The PDK used here is IHP SG13G2 with a modified .lib file: the timing, capacitance and power values were changed, while the .lef, .gds and wire RC files are unchanged. All results below are for the modified .lib, and differ from what the original PDK gives.

--- config.mk ---
export PLATFORM = ihp-sg13g2
export DESIGN_NAME = pwm_breath_multi
export DESIGN_NICKNAME = d
export VERILOG_FILES = /design/src/rtl/pwm_breath_multi_pkg.sv /design/src/rtl/pwm_breath_multi_tick_div.sv /design/src/rtl/pwm_breath_multi.sv
export SDC_FILE = /design/constraint.sdc
export NUM_CORES = 1
export LEC_CHECK = 0
export ABC_AREA = 1
export CAP_MARGIN = 20
export CORE_AREA = 24 24 117 120
export CTS_BUF_LIST = sg13g2_buf_8
export CTS_CLUSTER_DIAMETER = 100
export DETAILED_ROUTE_END_ITERATION = 8
export DIE_AREA = 0 0 141 144
export DONT_BUFFER_PORTS = 1
export GPL_TIMING_DRIVEN = 0
export LIB_FILES = /design/modified/sg13g2_stdcell_typ_1p20V_25C.lib
export MAX_ROUTING_LAYER = Metal4
export PLACE_DENSITY = 0.77
export SLEW_MARGIN = 20
export SYNTH_ARGS = -nofsm -noshare
export SYNTH_HDL_FRONTEND = slang
export SYNTH_SLANG_ARGS = --single-unit
--- constraint.sdc ---
create_clock -name clk -period 3.1 [get_ports clk]
set_input_delay 0 -clock clk [delete_from_list [all_inputs] [get_ports clk]]
set_output_delay 0 -clock clk [all_outputs]
set_load 0.01 [all_outputs]
--- src/rtl/pwm_breath_multi_pkg.sv ---
// Shared types and helpers for the multi-channel breathing PWM block.
// Mode encodings match the 2-bit per-channel fields of the mode input.
package pwm_breath_pkg;

  typedef logic [1:0] mode_t;

  localparam mode_t MODE_OFF         = 2'd0;
  localparam mode_t MODE_ON          = 2'd1;
  localparam mode_t MODE_BREATHE     = 2'd2;
  localparam mode_t MODE_BREATHE_INV = 2'd3;

  // Counter width able to hold 0..max_val-1; never narrower than one bit.
  function automatic int cnt_w(input int max_val);
    return (max_val <= 1) ? 1 : $clog2(max_val);
  endfunction

endpackage

--- src/rtl/pwm_breath_multi_tick_div.sv ---
// Prescaler plus PWM step counter. Both hold while en is low.
// pend marks the final step tick of each PWM period.
module tick_div
  import pwm_breath_pkg::*;
#(
  parameter int CLK_DIV   = 24,
  parameter int PWM_STEPS = 1000
) (
  input  logic                          clk,
  input  logic                          rst,
  input  logic                          en,
  output logic                          pend,
  output logic [cnt_w(PWM_STEPS)-1:0]   pwm_cnt
);

  localparam int PW = cnt_w(CLK_DIV);
  localparam int CW = cnt_w(PWM_STEPS);
  localparam logic [PW-1:0] PRE_LAST = PW'(CLK_DIV - 1);
  localparam logic [CW-1:0] CNT_LAST = CW'(PWM_STEPS - 1);

  logic [PW-1:0] presc;
  logic          tick;

  // With CLK_DIV=1 presc is pinned at 0, so every enabled cycle ticks.
  assign tick = en && (presc == PRE_LAST);
  assign pend = tick && (pwm_cnt == CNT_LAST);

  always_ff @(posedge clk) begin
    if (rst) begin
      presc   <= '0;
      pwm_cnt <= '0;
    end else if (en) begin
      presc <= (presc == PRE_LAST) ? '0 : presc + 1'b1;
      if (tick)
        pwm_cnt <= (pwm_cnt == CNT_LAST) ? '0 : pwm_cnt + 1'b1;
    end
  end

endmodule

--- src/rtl/pwm_breath_multi.sv ---
// Multi-channel breathing-LED PWM: one shared triangle level, per-channel
// mode shadowed at period boundaries so a mode change never cuts a period.
module pwm_breath_multi
  import pwm_breath_pkg::*;
#(
  parameter int CLK_DIV    = 24,
  parameter int PWM_STEPS  = 1000,
  parameter int N_CH       = 4,
  parameter bit ACTIVE_LOW = 1'b0
) (
  input  logic                          clk,
  input  logic                          rst,
  input  logic                          en,
  input  logic [2*N_CH-1:0]             mode,
  output logic [N_CH-1:0]               led_out,
  output logic [cnt_w(PWM_STEPS)-1:0]   level,
  output logic                          period_end,
  output logic                          breath_end
);

  localparam int LW = cnt_w(PWM_STEPS);
  localparam logic [LW-1:0] LMAX = LW'(PWM_STEPS - 1);
  localparam logic [N_CH-1:0] INACTIVE = {N_CH{ACTIVE_LOW}};

  logic               pend;
  logic [LW-1:0]      pwm_cnt;
  logic [LW-1:0]      level_nxt;
  logic               dir_down, dir_nxt;
  mode_t [N_CH-1:0]   mode_sh;
  logic [N_CH-1:0]    raw;

  tick_div #(
    .CLK_DIV   (CLK_DIV),
    .PWM_STEPS (PWM_STEPS)
  ) u_tick_div (
    .clk     (clk),
    .rst     (rst),
    .en      (en),
    .pend    (pend),
    .pwm_cnt (pwm_cnt)
  );

  // Triangle walk; the turnaround skips repeating the end value.
  always_comb begin
    level_nxt = level;
    dir_nxt   = dir_down;
    if (!dir_down) begin
      if (level == LMAX) begin
        dir_nxt   = 1'b1;
        level_nxt = LMAX - 1'b1;
      end else begin
        level_nxt = level + 1'b1;
      end
    end else begin
      if (level == '0) begin
        dir_nxt   = 1'b0;
        level_nxt = LW'(1);
      end else begin
        level_nxt = level - 1'b1;
      end
    end
  end

  always_ff @(posedge clk) begin
    if (rst) begin
      level      <= '0;
      dir_down   <= 1'b0;
      mode_sh    <= '0;
      period_end <= 1'b0;
      breath_end <= 1'b0;
    end else begin
      period_end <= pend;
      breath_end <= pend && (level_nxt == '0);
      if (pend) begin
        level    <= level_nxt;
        dir_down <= dir_nxt;
        mode_sh  <= mode;
      end
    end
  end

  // ON is the full-duty case; the others compare against a duty below full.
  for (genvar i = 0; i < N_CH; i++) begin : g_ch
    assign raw[i] = (mode_sh[i] == MODE_ON) ||
                    ((mode_sh[i] == MODE_BREATHE)     && (pwm_cnt < level)) ||
                    ((mode_sh[i] == MODE_BREATHE_INV) && (pwm_cnt < (LMAX - level)));
  end

  always_ff @(posedge clk) begin
    if (rst)
      led_out <= INACTIVE;
    else if (en)
      led_out <= raw ^ INACTIVE;
    else
      led_out <= INACTIVE;
  end

endmodule

--- ihp-sg13g2_excerpts/config.mk ---
# Some lines of ihp-sg13g2/config.mk
# A value set with ?= is a default, which the design's own settings replace.
export DONT_USE_CELLS += \
sg13g2_lgcp_1 \
sg13g2_sighold \
sg13g2_slgcp_1 \
sg13g2_dfrbp_2
export IO_PLACER_V ?= Metal2
export IO_PLACER_H ?= Metal3
export MIN_ROUTING_LAYER    ?= Metal2
export MAX_ROUTING_LAYER    ?= Metal5
--- ihp-sg13g2_excerpts/tech.lef ---
# Some lines of ihp-sg13g2/lef/sg13g2_tech.lef
LAYER Metal1
  TYPE ROUTING ;
  DIRECTION HORIZONTAL ;
  PITCH 0.42 ;
  WIDTH 0.16 ;
END Metal1
LAYER Metal2
  TYPE ROUTING ;
  DIRECTION VERTICAL ;
  PITCH 0.48 ;
  WIDTH 0.20 ;
END Metal2
LAYER Metal3
  TYPE ROUTING ;
  DIRECTION HORIZONTAL ;
  PITCH 0.42 ;
  WIDTH 0.20 ;
END Metal3
LAYER Metal4
  TYPE ROUTING ;
  DIRECTION VERTICAL ;
  PITCH 0.48 ;
  WIDTH 0.20 ;
END Metal4
LAYER Metal5
  TYPE ROUTING ;
  DIRECTION HORIZONTAL ;
  PITCH 0.42 ;
  WIDTH 0.20 ;
END Metal5
# Some lines of ihp-sg13g2/lef/sg13g2_stdcell.lef
SITE CoreSite
  CLASS CORE ;
  SIZE 0.48 BY 3.78 ;
END CoreSite
--- ihp-sg13g2_excerpts/setRC.tcl ---
# Some lines of ihp-sg13g2/setRC.tcl
# kohm/um and pF/um, for estimates until the routed wires are extracted.
set_layer_rc -layer Metal2 -resistance 2.53519E-03 -capacitance 1.69121E-04
set_layer_rc -layer Metal3 -resistance 1.54329E-03 -capacitance 1.82832E-04
set_layer_rc -layer Metal4 -resistance 6.31424E-04 -capacitance 1.66454E-04
set_layer_rc -layer Metal5 -resistance 6.84051E-04 -capacitance 8.57431E-05
set_wire_rc -signal -resistance 2.07259E-03 -capacitance 1.73072E-04
set_wire_rc -clock -resistance 2.48603E-03 -capacitance 1.44812E-04
--- ihp-sg13g2_excerpts/modified/cells.lib ---
/* modified .lib (not the original values) */
/* An excerpt, not the whole library; the values are the modified ones that the flow read. Cells:
   for some kinds of gate, the type with the most total area after synthesis (run 1). It also covers
   part of the worst setup path after layout (run 1). Some of that path's arcs have their delay
   table, with only the index points near the path's slews and loads. Further tables are examples,
   with their first few index points only. Everything else is left out. */
/* /design/modified/sg13g2_stdcell_typ_1p20V_25C.lib (modified) */
library (sg13g2_stdcell_typ_1p20V_25C) {
  delay_model : table_lookup;
  capacitive_load_unit (1,pf);
  leakage_power_unit : "1pW";
  time_unit : "1ns";
  voltage_unit : "1V";
  nom_voltage : 1.2;
  power_lut_template (POWER_7x7ds1) {
    variable_1 : input_transition_time;
    variable_2 : total_output_net_capacitance;
  }
  lu_table_template (TIMING_DELAY_7x7ds1) {
    variable_1 : input_net_transition;
    variable_2 : total_output_net_capacitance;
  }
  power_lut_template (passive_POWER_7x1ds1) {
    variable_1 : input_transition_time;
  }
  cell (sg13g2_a21oi_1) {
    area : 9.072;
    cell_leakage_power : 234.678;
    pin (Y) {
      direction : "output";
      function : "!((A1*A2)+B1)";
      max_capacitance : 0.3;
    }
    pin (A1) {
      direction : "input";
      capacitance : 0.00298378;
    }
    pin (A2) {
      direction : "input";
      capacitance : 0.003019;
    }
    pin (B1) {
      direction : "input";
      capacitance : 0.00284951;
    }
  }
  cell (sg13g2_a21oi_2) {
    area : 14.5152;
    pin (Y) {
      direction : "output";
      function : "!((A1*A2)+B1)";
      max_capacitance : 0.6;
      timing () {
        related_pin : "A1";
        timing_sense : negative_unate;
        timing_type : combinational;
        cell_fall (TIMING_DELAY_7x7ds1) {
          index_1 ("0.0186, 0.0966, 0.174");
          index_2 ("0.001, 0.0468");
          values ( \
            "0.0357336, 0.132293", \
            "0.0630867, 0.173903", \
            "0.0798586, 0.210364" \
          );
        }
      }
    }
    pin (A1) {
      direction : "input";
      capacitance : 0.00575491;
    }
    pin (A2) {
      direction : "input";
      capacitance : 0.00601948;
    }
    pin (B1) {
      direction : "input";
      capacitance : 0.00558371;
    }
  }
  cell (sg13g2_and2_1) {
    area : 9.072;
    cell_leakage_power : 181.645;
    pin (X) {
      direction : "output";
      function : "(A*B)";
      max_capacitance : 0.3;
      timing () {
        related_pin : "A";
        timing_sense : positive_unate;
        timing_type : combinational;
        cell_rise (TIMING_DELAY_7x7ds1) {
          index_1 ("0.0966, 0.174");
          index_2 ("0.001, 0.0234");
          values ( \
            "0.100457, 0.17161", \
            "0.122003, 0.193999" \
          );
        }
      }
    }
    pin (A) {
      direction : "input";
      capacitance : 0.00185607;
    }
    pin (B) {
      direction : "input";
      capacitance : 0.00185137;
    }
  }
  cell (sg13g2_buf_1) {
    area : 7.2576;
    pin (X) {
      direction : "output";
      function : "A";
      max_capacitance : 0.3;
      timing () {
        related_pin : "A";
        timing_sense : positive_unate;
        timing_type : combinational;
        cell_fall (TIMING_DELAY_7x7ds1) {
          index_1 ("0.0186, 0.0966");
          index_2 ("0.0234, 0.039, 0.0648");
          values ( \
            "0.165073, 0.218444, 0.306257", \
            "0.217468, 0.27094, 0.358823" \
          );
        }
      }
    }
    pin (A) {
      direction : "input";
      capacitance : 0.00235393;
    }
  }
  cell (sg13g2_buf_8) {
    area : 23.5872;
    cell_leakage_power : 948.985;
    pin (X) {
      direction : "output";
      function : "A";
      max_capacitance : 2.4;
    }
    pin (A) {
      direction : "input";
      capacitance : 0.00890841;
    }
  }
  cell (sg13g2_dfrbpq_1) {
    area : 48.9888;
    cell_leakage_power : 597.304;
    pin (Q) {
      direction : "output";
      function : "IQ";
      max_capacitance : 0.3;
      timing () {
        related_pin : "CLK";
        timing_sense : non_unate;
        timing_type : rising_edge;
        cell_fall (TIMING_DELAY_7x7ds1) {
          index_1 ("0.0186, 0.0966");
          index_2 ("0.001, 0.0234, 0.039");
          values ( \
            "0.169714, 0.23003, 0.268104", \
            "0.211083, 0.271538, 0.309763" \
          );
        }
      }
    }
    pin (CLK) {
      direction : "input";
      capacitance : 0.00202187;
      internal_power () {
        rise_power (passive_POWER_7x1ds1) {
          index_1 ("0.0186, 0.0966, 0.174");
          values ( \
            "0.00972118, 0.00938124, 0.00940447" \
          );
        }
      }
    }
    pin (D) {
      direction : "input";
      capacitance : 0.00103632;
    }
    pin (RESET_B) {
      direction : "input";
      capacitance : 0.00371326;
    }
    ff (IQ,IQN) {
      clear : "RESET_B'";
      clocked_on : "CLK";
      next_state : "D";
    }
  }
  cell (sg13g2_inv_1) {
    area : 5.4432;
    cell_leakage_power : 71.1936;
    pin (Y) {
      direction : "output";
      function : "!(A)";
      max_capacitance : 0.3;
      timing () {
        related_pin : "A";
        timing_sense : negative_unate;
        timing_type : combinational;
        cell_rise (TIMING_DELAY_7x7ds1) {
          index_1 ("0.0186, 0.0966, 0.174");
          index_2 ("0.001, 0.0234");
          values ( \
            "0.0183026, 0.0755582", \
            "0.0354517, 0.113367", \
            "0.0440188, 0.143317" \
          );
        }
      }
    }
    pin (A) {
      direction : "input";
      capacitance : 0.00194987;
    }
  }
  cell (sg13g2_nand2_1) {
    area : 7.2576;
    cell_leakage_power : 100.745;
    pin (Y) {
      direction : "output";
      function : "!(A*B)";
      max_capacitance : 0.3;
      timing () {
        related_pin : "A";
        timing_sense : negative_unate;
        timing_type : combinational;
        cell_fall (TIMING_DELAY_7x7ds1) {
          index_1 ("0.0966, 0.174");
          index_2 ("0.001, 0.0234");
          values ( \
            "0.0703985, 0.220247", \
            "0.0874777, 0.267593" \
          );
        }
      }
      internal_power () {
        related_pin : "B";
        rise_power (POWER_7x7ds1) {
          index_1 ("0.0186, 0.0966, 0.174");
          index_2 ("0.001, 0.0234, 0.039");
          values ( \
            "0.00161125, 0.00173311, 0.00171273", \
            "0.00148524, 0.00162067, 0.00162496", \
            "0.00158133, 0.00156973, 0.00160038" \
          );
        }
      }
    }
    pin (A) {
      direction : "input";
      capacitance : 0.00219331;
    }
    pin (B) {
      direction : "input";
      capacitance : 0.00226337;
    }
  }
  cell (sg13g2_nor2_1) {
    area : 7.2576;
    cell_leakage_power : 118.581;
    pin (Y) {
      direction : "output";
      function : "!(A+B)";
      max_capacitance : 0.3;
      internal_power () {
        related_pin : "B";
        rise_power (POWER_7x7ds1) {
          index_1 ("0.0186, 0.0966, 0.174");
          index_2 ("0.001, 0.0234, 0.039");
          values ( \
            "0.0019538, 0.00231924, 0.00232143", \
            "0.00188083, 0.00209769, 0.00212875", \
            "0.00201561, 0.00207834, 0.00209499" \
          );
        }
      }
    }
    pin (A) {
      direction : "input";
      capacitance : 0.0022501;
    }
    pin (B) {
      direction : "input";
      capacitance : 0.0021601;
    }
  }
  cell (sg13g2_nor3_2) {
    area : 16.3296;
    pin (Y) {
      direction : "output";
      function : "!(A+B+C)";
      max_capacitance : 0.6;
      timing () {
        related_pin : "C";
        timing_sense : negative_unate;
        timing_type : combinational;
        cell_rise (TIMING_DELAY_7x7ds1) {
          index_1 ("0.0966, 0.174, 0.3294");
          index_2 ("0.001, 0.0468, 0.078");
          values ( \
            "0.0799565, 0.325265, 0.483907", \
            "0.0963598, 0.360465, 0.519042", \
            "0.118896, 0.428729, 0.592118" \
          );
        }
      }
    }
    pin (A) {
      direction : "input";
      capacitance : 0.00426217;
    }
    pin (B) {
      direction : "input";
      capacitance : 0.00425633;
    }
    pin (C) {
      direction : "input";
      capacitance : 0.00412317;
    }
  }
  cell (sg13g2_o21ai_1) {
    area : 9.072;
    cell_leakage_power : 258.346;
    pin (Y) {
      direction : "output";
      function : "!((A1+A2)*B1)";
      max_capacitance : 0.3;
      timing () {
        related_pin : "A1";
        timing_sense : negative_unate;
        timing_type : combinational;
        cell_rise (TIMING_DELAY_7x7ds1) {
          index_1 ("0.0186, 0.0966, 0.174");
          index_2 ("0.001, 0.0234, 0.039");
          values ( \
            "0.0721888, 0.241517, 0.357463", \
            "0.102976, 0.276515, 0.392766", \
            "0.122995, 0.306466, 0.423143" \
          );
        }
      }
    }
    pin (A1) {
      direction : "input";
      capacitance : 0.0030344;
    }
    pin (A2) {
      direction : "input";
      capacitance : 0.00300654;
    }
    pin (B1) {
      direction : "input";
      capacitance : 0.00288867;
    }
  }
  cell (sg13g2_tiehi) {
    area : 7.2576;
    cell_leakage_power : 66.776;
    pin (L_HI) {
      direction : "output";
      function : "1";
    }
  }
  cell (sg13g2_xnor2_1) {
    area : 14.5152;
    cell_leakage_power : 303.837;
    pin (Y) {
      direction : "output";
      function : "!(A^B)";
      max_capacitance : 0.3;
      timing () {
        related_pin : "A";
        timing_sense : non_unate;
        timing_type : combinational;
        cell_rise (TIMING_DELAY_7x7ds1) {
          index_1 ("0.0186, 0.0966");
          index_2 ("0.001, 0.0234");
          values ( \
            "0.0478686, 0.164045", \
            "0.0721053, 0.192353" \
          );
        }
      }
    }
    pin (A) {
      direction : "input";
      capacitance : 0.00477852;
    }
    pin (B) {
      direction : "input";
      capacitance : 0.00432506;
    }
  }
}
The following results are with the modified .lib, not the original.
Word-level counts from Yosys, hierarchy flattened
Cells that the tools add are included.
W data, S select, Z words.
- register bits after elaboration: 40
- bits of input ports: 11
- add/sub/neg operators: 5
- $lt $le $gt $ge: 2
- equal/unequal tests: 15
- muxes and demuxes: 8
- bitwise logic cells: 1
- reductions and logical operators: 23
- operators by type and width (operator ; count):
    $mux W10 ; 4
    $add A10 B1 Y10 const B ; 2
    $eq A10 B10 Y1 const B ; 2
    $logic_not A10 Y1 ; 2
    $lt A10 B10 Y1 ; 2
    $eq A2 B2 Y1 const B ; 8
    $logic_and A1 B1 Y1 ; 11
    $sub A10 B1 Y10 const B ; 1
    $sub A10 B10 Y10 const A ; 1
    $eq A2 B1 Y1 const B ; 4
    $logic_or A1 B1 Y1 ; 8
    $add A5 B1 Y5 const B ; 1
    $eq A5 B5 Y1 const B ; 1
    $mux W5 ; 1
    $mux W1 ; 3
    $reduce_and A2 Y1 ; 1
    $reduce_or A2 Y1 ; 1
    $not A1 Y1 ; 1

Logic depth before layout (Yosys ltp)
Gate-level depths: netlist (run 1).
- depth in word-level cells: 5
- depth in mapped cells: 14
- gate-level depth less buffers: 13

By module
Synthesis (run 1) repeated with hierarchy kept, for this count alone.
- cell total of the unflattened synthesis: 366
- area, all modules: 4765.8 µm²
- by module, submodules not included (module ; times used ; cells an instance ; area an instance (µm²) ; sequential area each (µm²)):
    pwm_breath_multi ; 1 ; 270 ; 3327.1 ; 1224.7
    tick_div ; 1 ; 96 ; 1438.7 ; 734.8

Least setup slack after synthesis (run 1)
OpenSTA, ideal clock, no wires.
- path kind: reg2reg
- from: register level[1]
- to: register breath_end
- arrival time: 1.373 ns
- setup slack: 1.596 ns
- stages on the path, launching flop included: 12
- buffers on the path: 1
- period minus slack after synthesis: 1.504 ns
- cell sequence: dfrbpq_1 buf_8 nor3_2 nand2_2 nor3_2 and2_1 a21oi_2 a21oi_1 nand2_2 nor2_2 nand2_2 nor2b_2
- longest elaborated chain between the ends: 5
- elaborated cells between the ends (all ways): 9
- classes of those cells: add/sub (2); eq/ne (1); mux (3); reduce/logical (3)
- RTL lines (what ; line ; source):
    start: declaration ; pwm_breath_multi.sv:16 ; output logic [cnt_w(PWM_STEPS)-1:0] level,
    start signal: assignment ; pwm_breath_multi.sv:75 ; level <= level_nxt;
    $add A10 B1 Y10, or another cell as far along ; pwm_breath_multi.sv:52 ; level_nxt = level + 1'b1;
    $mux W10 (on tied branches) ; pwm_breath_multi.sv:48, pwm_breath_multi.sv:55 ;
    $mux W10 * ; pwm_breath_multi.sv:47 ; if (!dir_down) begin
    $logic_not A10 Y1 * ; pwm_breath_multi.sv:73 ; breath_end <= pend && (level_nxt == '0);
    $logic_and A1 B1 Y1 * ; pwm_breath_multi.sv:73 ;
    end signal: assignment ; pwm_breath_multi.sv:73 ;
    end: declaration ; pwm_breath_multi.sv:18 ; output logic breath_end
Mark *: on every way between the ends. The rest lies on a longest branch, timed or not.
A chain may end at the register's enable or synchronous reset.

Worst setup path after layout (run 1)
Ends and elaborated chain as after synthesis.

Use of the excerpt's cells after synthesis (run 1)
- cells by type (library cell ; count ; area (µm²)):
    dfrbpq_1 ; 40 ; 1959.6
    nor2_1 ; 55 ; 399.2
    nand2_1 ; 41 ; 297.6
    inv_1 ; 46 ; 250.4
    o21ai_1 ; 21 ; 190.5
    xnor2_1 ; 11 ; 159.7
    a21oi_1 ; 17 ; 154.2
    nor3_2 ; 5 ; 81.6
    buf_8 ; 2 ; 47.2
    and2_1 ; 3 ; 27.2
    a21oi_2 ; 1 ; 14.5
    tiehi ; 1 ; 7.3
    types not in the excerpt (16) ; 93 ; 903.1
    all cells ; 336 ; 4492.0

Slew, load and delay along the final worst setup path (run 1)
Loads are pin plus wire capacitance. Wire resistance can move a delay away from a plain table lookup.
- path kind: reg2reg
- launch clock arrival: 0.2797 ns
- arcs (library cell ; timing arc ; edges ; input wire delay (ns) ; input slew (ns) ; output load (pF) ; cell delay (ns)):
    dfrbpq_1 ; CLK -> Q ; rise -> fall ; 0.0000 ; 0.0399 ; 0.0220 ; 0.2373
    buf_8 ; A -> X ; fall -> fall ; 0.0002 ; 0.0824 ; 0.0106 ; 0.1482
    buf_1 ; A -> X ; fall -> fall ; 0.0001 ; 0.0334 ; 0.0366 ; 0.2196
    nor3_2 ; B -> Y ; fall -> rise ; 0.0010 ; 0.1815 ; 0.0258 ; 0.2586
    nand2_2 ; B -> Y ; rise -> fall ; 0.0003 ; 0.2335 ; 0.0183 ; 0.1750
    nor3_2 ; C -> Y ; fall -> rise ; 0.0001 ; 0.1169 ; 0.0100 ; 0.1334
    and2_1 ; A -> X ; rise -> rise ; 0.0001 ; 0.1245 ; 0.0089 ; 0.1333
    a21oi_2 ; A1 -> Y ; rise -> fall ; 0.0000 ; 0.0512 ; 0.0098 ; 0.0668
    buf_1 ; A -> X ; fall -> fall ; 0.0000 ; 0.0510 ; 0.0391 ; 0.2401
    a22oi_1 ; B2 -> Y ; fall -> rise ; 0.0010 ; 0.1928 ; 0.0124 ; 0.1768
    nand2_1 ; A -> Y ; rise -> fall ; 0.0001 ; 0.1494 ; 0.0029 ; 0.0965
    nor2_1 ; A -> Y ; fall -> rise ; 0.0000 ; 0.0687 ; 0.0034 ; 0.0828
    nor2b_2 ; B_N -> Y ; rise -> rise ; 0.0000 ; 0.0605 ; 0.0027 ; 0.1197
- arrival time: 2.3707 ns
- required time: 3.2514 ns
- setup slack: 0.8807 ns

The following results are with the modified .lib, not the original.
==> run metrics, run 1 <==
outcome=complete, no violations; die footprint=20300 um2; synth cell count leaders=55 x nor2_1, 46 x inv_1, 41 x nand2_1; H-tree depth=3; gr busiest metal=Metal2; Max clock buf depth=2; overall routed net length=around 8.0 mm; worst clock skew=just over 0.005 ns; FMAX=approximately 450 MHz; fillcell total=roughly 460; I/O Buffers=0; YS warnings=1; GRT Overall Usage=0.0775; register area share after synthesis=0.436; setup bufs post-CTS=0; post-DR wirelength/cell=just under 20 um; Peak supply drop=approximately 1.6 mV; Placed Cells=around 380; P&R area growth vs syn=16.0%; P_leak=between 0.2 and 0.3 uW; Iter 0 DRT Violations=150; total grt overflow=0; vias=roughly 2200; Num CTS Buffers=9; Metal4 wire length=between 200 and 250 um; I/O pins=27; core box area=8400 um2; WP data required=about 3.3 ns; ANT nets after route=0; Worst setup SP type=flip-flop; cell with the most instances after synthesis=nor2_1; Metal2 Usage GRT=0.145; Well Taps=0; RSZ-0062 raised after global routing=false; Chip Width=between 100 and 150 um; non-filler instance count after layout=between 400 and 500; Metal3 Use GR=0.0853; type of element capturing the critical path=flip-flop; Sink Count=40; Synth Flop Type=dfrbpq_1; Mapped Cells=336; Critical Path AT=approximately 2.4 ns; clk root buf=buf_8; pwr/cell area=approximately 170 nW/um2; final setup TNS=0 ns; top-area cell type share of the netlist area=0.436; wl on Metal2=between 4 and 5 mm; initial antenna violation count=0; DP Wirelength=~6.2 mm; worst slew pin tran=around 0.28 ns; hold depth=2; Initial Util=0.535; Worst-Skew Late Latency=0.28 ns; Final Hold Fails=0; die height=144 um; r2r worst-path depth=12; critical-path maximum fanout=8; Unique masters post-synth=28; largest net degree at the start of global routing=10; fin crit period=2.22 ns; Residual DRC=0; Seq cells post-synth=40; Synth area leader=dfrbpq_1; vias per cell=~5.6; Nets=roughly 420; clock-pin slew on the worst setup and hold paths=roughly 0.04 ns; Hold WC Path Type=flip-flop to flip-flop; row cnt=24; global-route wire length before repair=13.2 mm; Tcrit/Tclk final=0.716; Setup Viol. Count Final=0; relative slew slack=0.889; antenna cell count=0; WS Path Type=flip-flop to flip-flop; Metal4 usage=0; CTS tree=built; 1st-pass router iterations=4; Routability Congestion=~0.59; final slew viol count=0; top cells by area, synth=dfrbpq_1 44%, nor2_1 8.9%, nand2_1 6.6%; MaxCap Viol Count=0; share of layout cells above drive strength 1=0.0896; Avg Cell Area, Syn=around 13 um2; vias in the first global route=around 2200; max-fanout violation count=0; Mapped Area=around 4500 um2; WL Metal3=approximately 3.3 mm
[where the power goes]
part           switching (uW)  total (uW)  internal [uW]
registers                2.77         619            616
logic                    19.9        32.3           12.3
clock network             115         248            133
[flip-flops by register name, indices dropped and copies added (netlist names)]
register and flops:
level 10, u_tick_div.pwm_cnt 10, breath_end 1, period_end 1, u_tick_div.presc 5, mode_sh 8
led_out 4, dir_down 1
[per-stage QoR]
| step | area [um2] | setup slack [ns] | util | hold WS [ns] | power (uW) |
|---|---|---|---|---|---|
| global placement | 4780 | 1.39 | 0.568 | 0.0714 | 651 |
| CTS | 5200 | 0.904 | 0.619 | 0.312 | 906 |
| finish | 5210 | 0.881 | 0.620 | 0.309 | 899 |
| global route | 5210 | 0.680 | 0.620 | 0.350 | 932 |
| floorplan | 4780 | 1.60 | - | 0.0651 | 645 |
| detailed placement | 4830 | 0.928 | 0.574 | 0.0736 | 652 |
[cells by family (layout without fill, tap and decap cells)]
family | Yosys count | in the layout | synth area share
simple gates | 174 | 174 | 0.328
buf+inv | 57 | 84 | 0.0836
compound gates | 52 | 52 | 0.111
flops | 40 | 40 | 0.436
xor+xnor | 12 | 12 | 0.0388
other cells | 1 | 40 | 0.00162
[cell usage in the layout (no fill, tap or decap), drive strengths merged]
| cell type | instances |
|---|---|
| a21oi | 18 |
| a22oi | 13 |
| and2 | 3 |
| and3 | 1 |
| buf | 23 |
| dfrbpq | 40 |
| dlygate4sd3 | 10 |
| inv | 51 |
| nand2 | 47 |
| nand2b | 3 |
| nand3 | 5 |
| nand3b | 1 |
| nand4 | 2 |
| nor2 | 57 |
| nor2b | 19 |
| nor3 | 35 |
| nor4 | 1 |
| o21ai | 21 |
| tiehi | 40 |
| xnor2 | 11 |
| xor2 | 1 |
[per-layer routing]
metal,share of wire,vias to the layer above
Metal1,-,1207
Metal2,0.56,989
Metal3,0.41,38
Metal4,0.029,0
Metal5,0,-
[worst max-delay path, cell delays in order (launching register included)]
cell and delay [ns]:
dfrbpq_1 0.24, buf_8 0.15, buf_1 0.22, nor3_2 0.26, nand2_2 0.17, nor3_2 0.13, and2_1 0.13, a21oi_2 0.07
buf_1 0.24, a22oi_1 0.18, nand2_1 0.10, nor2_1 0.08, nor2b_2 0.12
[worst paths after layout]
kind	startpoint	to	slack (ns)
setup / recovery	level[1]$_SDFFE_PP0P_	breath_end$_SDFF_PP0_	0.88
hold / removal	u_tick_div.presc[2]$_SDFFE_PP0P_	u_tick_div.presc[2]$_SDFFE_PP0P_	0.31
setup reg to reg	level[1]$_SDFFE_PP0P_	breath_end$_SDFF_PP0_	0.88
hold reg to reg	u_tick_div.presc[2]$_SDFFE_PP0P_	u_tick_div.presc[2]$_SDFFE_PP0P_	0.31
[what timing repair did]
item | in CTS | in global routing
hold endpoints to repair | 22 | 0
hold buffers | 10 | 0
gates resized for setup | 0 | 0
[cell type report]
class / instances / area, um2 / share of cell area
multi-input combinational: 238 / 2150 / 0.413
sequential: 40 / 1960 / 0.376
tie: 40 / 290 / 0.0557
inverter: 51 / 287 / 0.0550
timing repair buffer: 18 / 221 / 0.0425
clock buffer: 9 / 212 / 0.0408
buffer: 6 / 88.9 / 0.0171
Note: power is estimated with default switching activity, not from simulation.
==> run 2: changes to the inputs <==
Settings changed: ABC_AREA 1 to 0, CORE_AREA 24 24 117 120 to 24 24 121 124, DIE_AREA 0 0 141 144 to 0 0 145 148.
Clock period 3.1 ns to 2.3 ns, I/O delays scaled along.
The following results are with the modified .lib, not the original.
==> run metrics, run 2 <==
H-tree depth=3; Synth Flop Type=dfrbpq_1; Comb pwr share=0.022; clock-pin slew on the worst setup and hold paths=~0.040 ns; I/O pins=27; Mapped Cells=around 350; register area share after synthesis=0.398; Slowest Stage Delay on Critical Path=approximately 0.33 ns; synth cell count leaders=45 x nand2_1, 41 x nor2_1, 40 x dfrbpq_1; MaxCap Viol Count=0; overall routed net length=10.1 mm; Peak supply drop=between 1.5 and 2 mV; WL Metal3=4.39 mm; type of element capturing the critical path=flip-flop; relative slew slack=0.821; top cells by area, synth=dfrbpq_1 40%, nand2_1 6.6%, o21ai_1 6.4%; critical-path maximum fanout=8; I/O Buffers=0; RSZ-0062 raised after global routing=false; Worst Setup Slack post-DPL=-0.165 ns; Synth area leader=dfrbpq_1; pwr/cell area=~200 nW/um2; worst slew pin tran=roughly 0.45 ns; global-route wire length before repair=between 15 and 20 mm; final setup TNS=0 ns; non-filler instance count after layout=440; worst clock skew=~0.0038 ns; Worst-Skew Late Latency=approximately 0.28 ns; commonest non-fill, non-tap cell in the layout=nand2_1; antenna cell count=0; Well Taps=0; WS Path Type=flip-flop to flip-flop; Placed Cells=approximately 420; Mapped Area=about 4900 um2; Num CTS Buffers=9; core box area=~9200 um2; footprint of the multi-input gates=approximately 2700 um2; most frequent cells in the layout=44 x nand2_1, 41 x nor2_1, 40 x buf_1, 40 x dfrbpq_1, 40 x tiehi; top flop regs=level: 10 flops, u_tick_div.pwm_cnt: 10 flops, mode_sh: 8 flops; Residual DRC=0; switching share of power=0.143; Iter 0 DRT Violations=186; row cnt=25; P_leak=around 0.28 uW; YS warnings=1; CP max stage cell=buf_1; Sink Count=40; max-fanout violation count=0; share of layout cells above drive strength 1=0.0750; fillcell total=just over 500; ANT nets after route=0; vias in the first global route=2620; Metal4 wire length=between 600 and 700 um; Max clock buf depth=2; GRT Overall Usage=0.0920; clock share of power=0.279; initial antenna violation count=0; utilization after layout=0.638; top-area cell type share of the netlist area=0.398; wl on Metal2=5.13 mm; fin crit period=approximately 2.1 ns; final slew viol count=0; Setup Viol. Count Final=0; vias=about 2700; die footprint=~21000 um2; Worst setup SP type=flip-flop; Final Hold Fails=0; outcome=complete, no violations; Storage cell area=approximately 2000 um2; total grt overflow=0; setup ws final=~0.17 ns; CP Cell Sequence=nand4_1, nor3_2, buf_1, and4_1, buf_1, buf_1, buf_1, nand2_1, a21oi_1; vias per cell=around 6; WP data required=roughly 2.4 ns; clk root buf=buf_8; Unique masters post-synth=31; post-DR wirelength/cell=around 23 um; crit-path most repeated cell=buf_1; Seq cells post-synth=40; Initial Util=0.538; cell with the most instances after synthesis=nand2_1; Hold WC Path Type=primary input to flip-flop; Worst Path Buf+Inv=4; CTS tree=built; P&R area growth vs syn=18.5%; Chip Width=~150 um; internal power=about 1000 uW; Critical Path AT=~2.3 ns; Routability Congestion=approximately 0.6; delay-heaviest family, CP=buffers and inverters; DP Wirelength=about 7.8 mm; largest net degree at the start of global routing=9; FMAX=about 470 MHz; Nets=about 450; Net Sw Power=170 uW; Avg Cell Area, Syn=about 14 um2; 1st-pass router iterations=4; sequential share of power=0.700; Tcrit/Tclk final=0.925; die height=about 150 um
## run 2: cell count changes after synthesis, sizes merged, moves of 9 or more
cell,previous run,this run
buf,6,26
nor3,35,13
inv,51,9
o21ai,21,35
nor2,57,41
a21oi,18,29
xor2,1,10
nand2b,3,12
## run 2: final cells by class
type	instances	area share
Buffer	26	0.0410
Clock buffer	9	0.0363
Inverter	9	0.00838
Multi-Input combinational cell	276	0.462
Sequential cell	40	0.335
Tie cell	40	0.0497
Timing Repair Buffer	40	0.0677
## run 2: through the flow
step / area [um2] / hold slack [ns] / total power [uW]
2_1_floorplan: 5210 / 0.108 / 854
3_3_place_gp: 5210 / 0.114 / 857
3_5_place_dp: 5390 / 0.127 / 859
4_1_cts: 5770 / 0.0166 / 1200
5_1_grt: 5840 / 0.0612 / 1230
6_report: 5840 / 0.0512 / 1190
## run 2: cells by family after synthesis
kind of cell              Yosys count  share of synthesized area
AOI/OAI and AO/OA                  83                      0.168
xor gates and xnor gates           17                     0.0501
buffers and inverters              35                     0.0582
DFF                                40                      0.398
muxes                               4                     0.0147
other                               1                    0.00147
and+or+nand+nor                   172                      0.310
## run 2: per-layer routing
metal,part of all wire,vias to the layer above,GRT usage
Metal1,-,1376,-
Metal2,0.51,1201,0.167
Metal3,0.43,104,0.103
Metal4,0.060,0,0.00216
Metal5,0,-,-
## run 2: worst reg2reg max path, delay by kind of cell, from the launching register on
kind	cells	stage delay (ns)
AO/OA/AOI/OAI	1	0.10
buffers and inverters	4	0.87
flip-flops	1	0.23
AND/OR/NAND/NOR	4	0.78
## run 2: repair_timing
item                                   4_1_cts  5_1_grt
pin swaps                                    2        1
hold buffers                                10        0
setup buffers                                1        5
setup endpoints to repair                    8       14
endpoints found under the hold margin       23        0
gates resized for setup                      0       10
## run 2: path summary, 6_finish.rpt
kind / startpoint / endpoint / slack (ns) / depth (start not counted)
max: u_tick_div.presc[1]$_SDFFE_PP0P_ / level[6]$_SDFFE_PP0P_ / 0.17 / 9
min: en / led_out[3]$_SDFF_PP0_ / 0.05 / 3
max reg2reg: u_tick_div.presc[1]$_SDFFE_PP0P_ / level[6]$_SDFFE_PP0P_ / 0.17 / 9
min reg2reg: u_tick_div.presc[2]$_SDFFE_PP0P_ / u_tick_div.presc[2]$_SDFFE_PP0P_ / 0.34 / 2
## run 2: power by group through the flow
stage | Sequential, uW | Clock (uW) | Combinational, uW
after floorplan | 841 | 0 | 12.4
after global placement | 842 | 0 | 15.6
after detailed placement | 842 | 0 | 17.1
after CTS | 831 | 347 | 25.2
after global routing | 830 | 368 | 30.1
final | 831 | 331 | 25.9
==> run 3: changes to the inputs <==
Settings changed: CORE_AREA 24 24 121 124 to 24 24 119 122, DIE_AREA 0 0 145 148 to 0 0 143 146, PLACE_DENSITY 0.77 to 0.8.
The following results are with the modified .lib, not the original.
==> run metrics, run 3 (same netlist as run 2, synthesis figures left out) <==
clock-pin slew on the worst setup and hold paths=about 0.040 ns; P_leak=0.273 uW; I/O Buffers=0; vias=between 2000 and 3000; delay-heaviest family, CP=buffers and inverters; crit-path most repeated cell=buf_2; Sink Count=40; antenna cell count=0; Slowest Stage Delay on Critical Path=0.27 ns; overall routed net length=between 10 and 15 mm; sequential share of power=0.696; I/O pins=27; Placed Cells=around 420; Worst-Skew Late Latency=about 0.29 ns; relative slew slack=0.847; top flop regs=level: 10 flops, u_tick_div.pwm_cnt: 10 flops, mode_sh: 8 flops; die footprint=approximately 21000 um2; Chip Width=143 um; post-DR wirelength/cell=between 20 and 25 um; GRT Overall Usage=0.0944; core box area=about 9000 um2; wl on Metal2=5.23 mm; uppermost layer routed=Metal4; Comb pwr share=0.022; Final Hold Fails=0; RSZ-0062 raised after global routing=false; 1st-pass router iterations=4; pwr/cell area=between 200 and 250 nW/um2; Residual DRC=0; non-filler instance count after layout=437; share of layout cells above drive strength 1=0.0709; die height=between 100 and 150 um; WP data required=2.43 ns; Hold WC Path Type=primary input to flip-flop; CP max stage cell=buf_1; max-fanout violation count=0; fillcell total=~470; WL Metal3=slightly above 4 mm; type of element capturing the critical path=flip-flop; worst clock skew=about 0.0049 ns; row cnt=25; Worst Path Buf+Inv=5; MaxCap Viol Count=0; Setup Viol. Count Final=0; Net Sw Power=roughly 180 uW; vias in the first global route=2587; Worst setup SP type=flip-flop; Well Taps=0; CP Cell Sequence=buf_2, buf_2, nor2_1, nand3_1, buf_2, o21ai_1, buf_2, buf_1, o21ai_1, nor2_1, a221oi_1, a21oi_1; commonest non-fill, non-tap cell in the layout=nand2_1; switching share of power=0.147; Metal4 wire length=about 750 um; Tcrit/Tclk final=0.919; clock share of power=0.282; worst slew pin tran=0.384 ns; final slew viol count=0; Peak supply drop=slightly above 2 mV; CTS tree=built; vias per cell=between 6 and 7; most frequent cells in the layout=45 x nand2_1, 41 x nor2_1, 40 x dfrbpq_1, 40 x tiehi, 37 x buf_1; WS Path Type=flip-flop to flip-flop; Routability Congestion=between 0.5 and 0.6; internal power=roughly 1000 uW; P&R area growth vs syn=17.8%; largest net degree at the start of global routing=9; Initial Util=0.552; outcome=complete, no violations; Num CTS Buffers=9; Nets=450; initial antenna violation count=0; FMAX=473 MHz; clk root buf=buf_8; r2r setup slk=0.19 ns; global-route wire length before repair=16.1 mm; ANT nets after route=0; Max clock buf depth=2; WHS=~0.036 ns; fin crit period=around 2.1 ns; critical-path maximum fanout=8; Iter 0 DRT Violations=150; final setup TNS=0 ns; total grt overflow=0; H-tree depth=3; DP Wirelength=7.87 mm; Critical Path AT=2.25 ns
run 3: tightest hold or removal path: cells and delay by family:
kind,cells,cell delay (ns)
simple gates,2,0.23
compound gates,1,0.05
run 3: power groups by stage:
stage                     Sequential, uW  Clock [uW]  Combinational (uW)
after CTS                            831         349                25.3
final                                831         337                26.5
after detailed placement             842           0                17.2
after floorplan                      841           0                12.4
after global placement               841           0                15.9
after global routing                 830         381                30.8
run 3: area by class of cell:
cell class,instances,area (um2),share of cell area
multi-input cells,276,2690,0.463
flip-flops and latches,40,1960,0.337
repair buffers,37,368,0.0634
tie cells,40,290,0.0500
plain buffers,26,240,0.0413
clock buffers,9,212,0.0366
inverters,9,49.0,0.00844
run 3: per-layer routing:
layer,up-vias,track usage
Metal2,1174,0.180
Metal3,124,0.0993
Metal4,0,0.00304
Metal1,1372,-
Metal5,-,-
run 3: final timing paths:
check	cells after the start	endpoint	startpoint
max	12	level[1]$_SDFFE_PP0P_	level[6]$_SDFFE_PP0P_
min reg2reg	2	mode_sh[7]$_SDFFE_PP0P_	mode_sh[7]$_SDFFE_PP0P_
min	3	led_out[0]$_SDFF_PP0_	en
max reg2reg	12	level[1]$_SDFFE_PP0P_	level[6]$_SDFFE_PP0P_
run 3: per-stage QoR:
| step | utilization | setup WS (ns) | area [um2] | power [uW] |
|---|---|---|---|---|
| final | 0.650 | 0.186 | 5810 | 1190 |
| after global routing | 0.650 | 0.0113 | 5810 | 1240 |
| after CTS | 0.646 | 0.00976 | 5770 | 1210 |
| after detailed placement | 0.603 | -0.142 | 5390 | 859 |
| after global placement | 0.583 | 0.280 | 5210 | 857 |
| after floorplan | - | 0.617 | 5210 | 854 |
run 3: what timing repair did:
item	CTS	global route
hold buffers	10	0
hold endpoints to repair	23	0
setup buffers	1	2
pin swaps	2	1
endpoints found under the setup margin	9	14
gates resized for setup	1	6
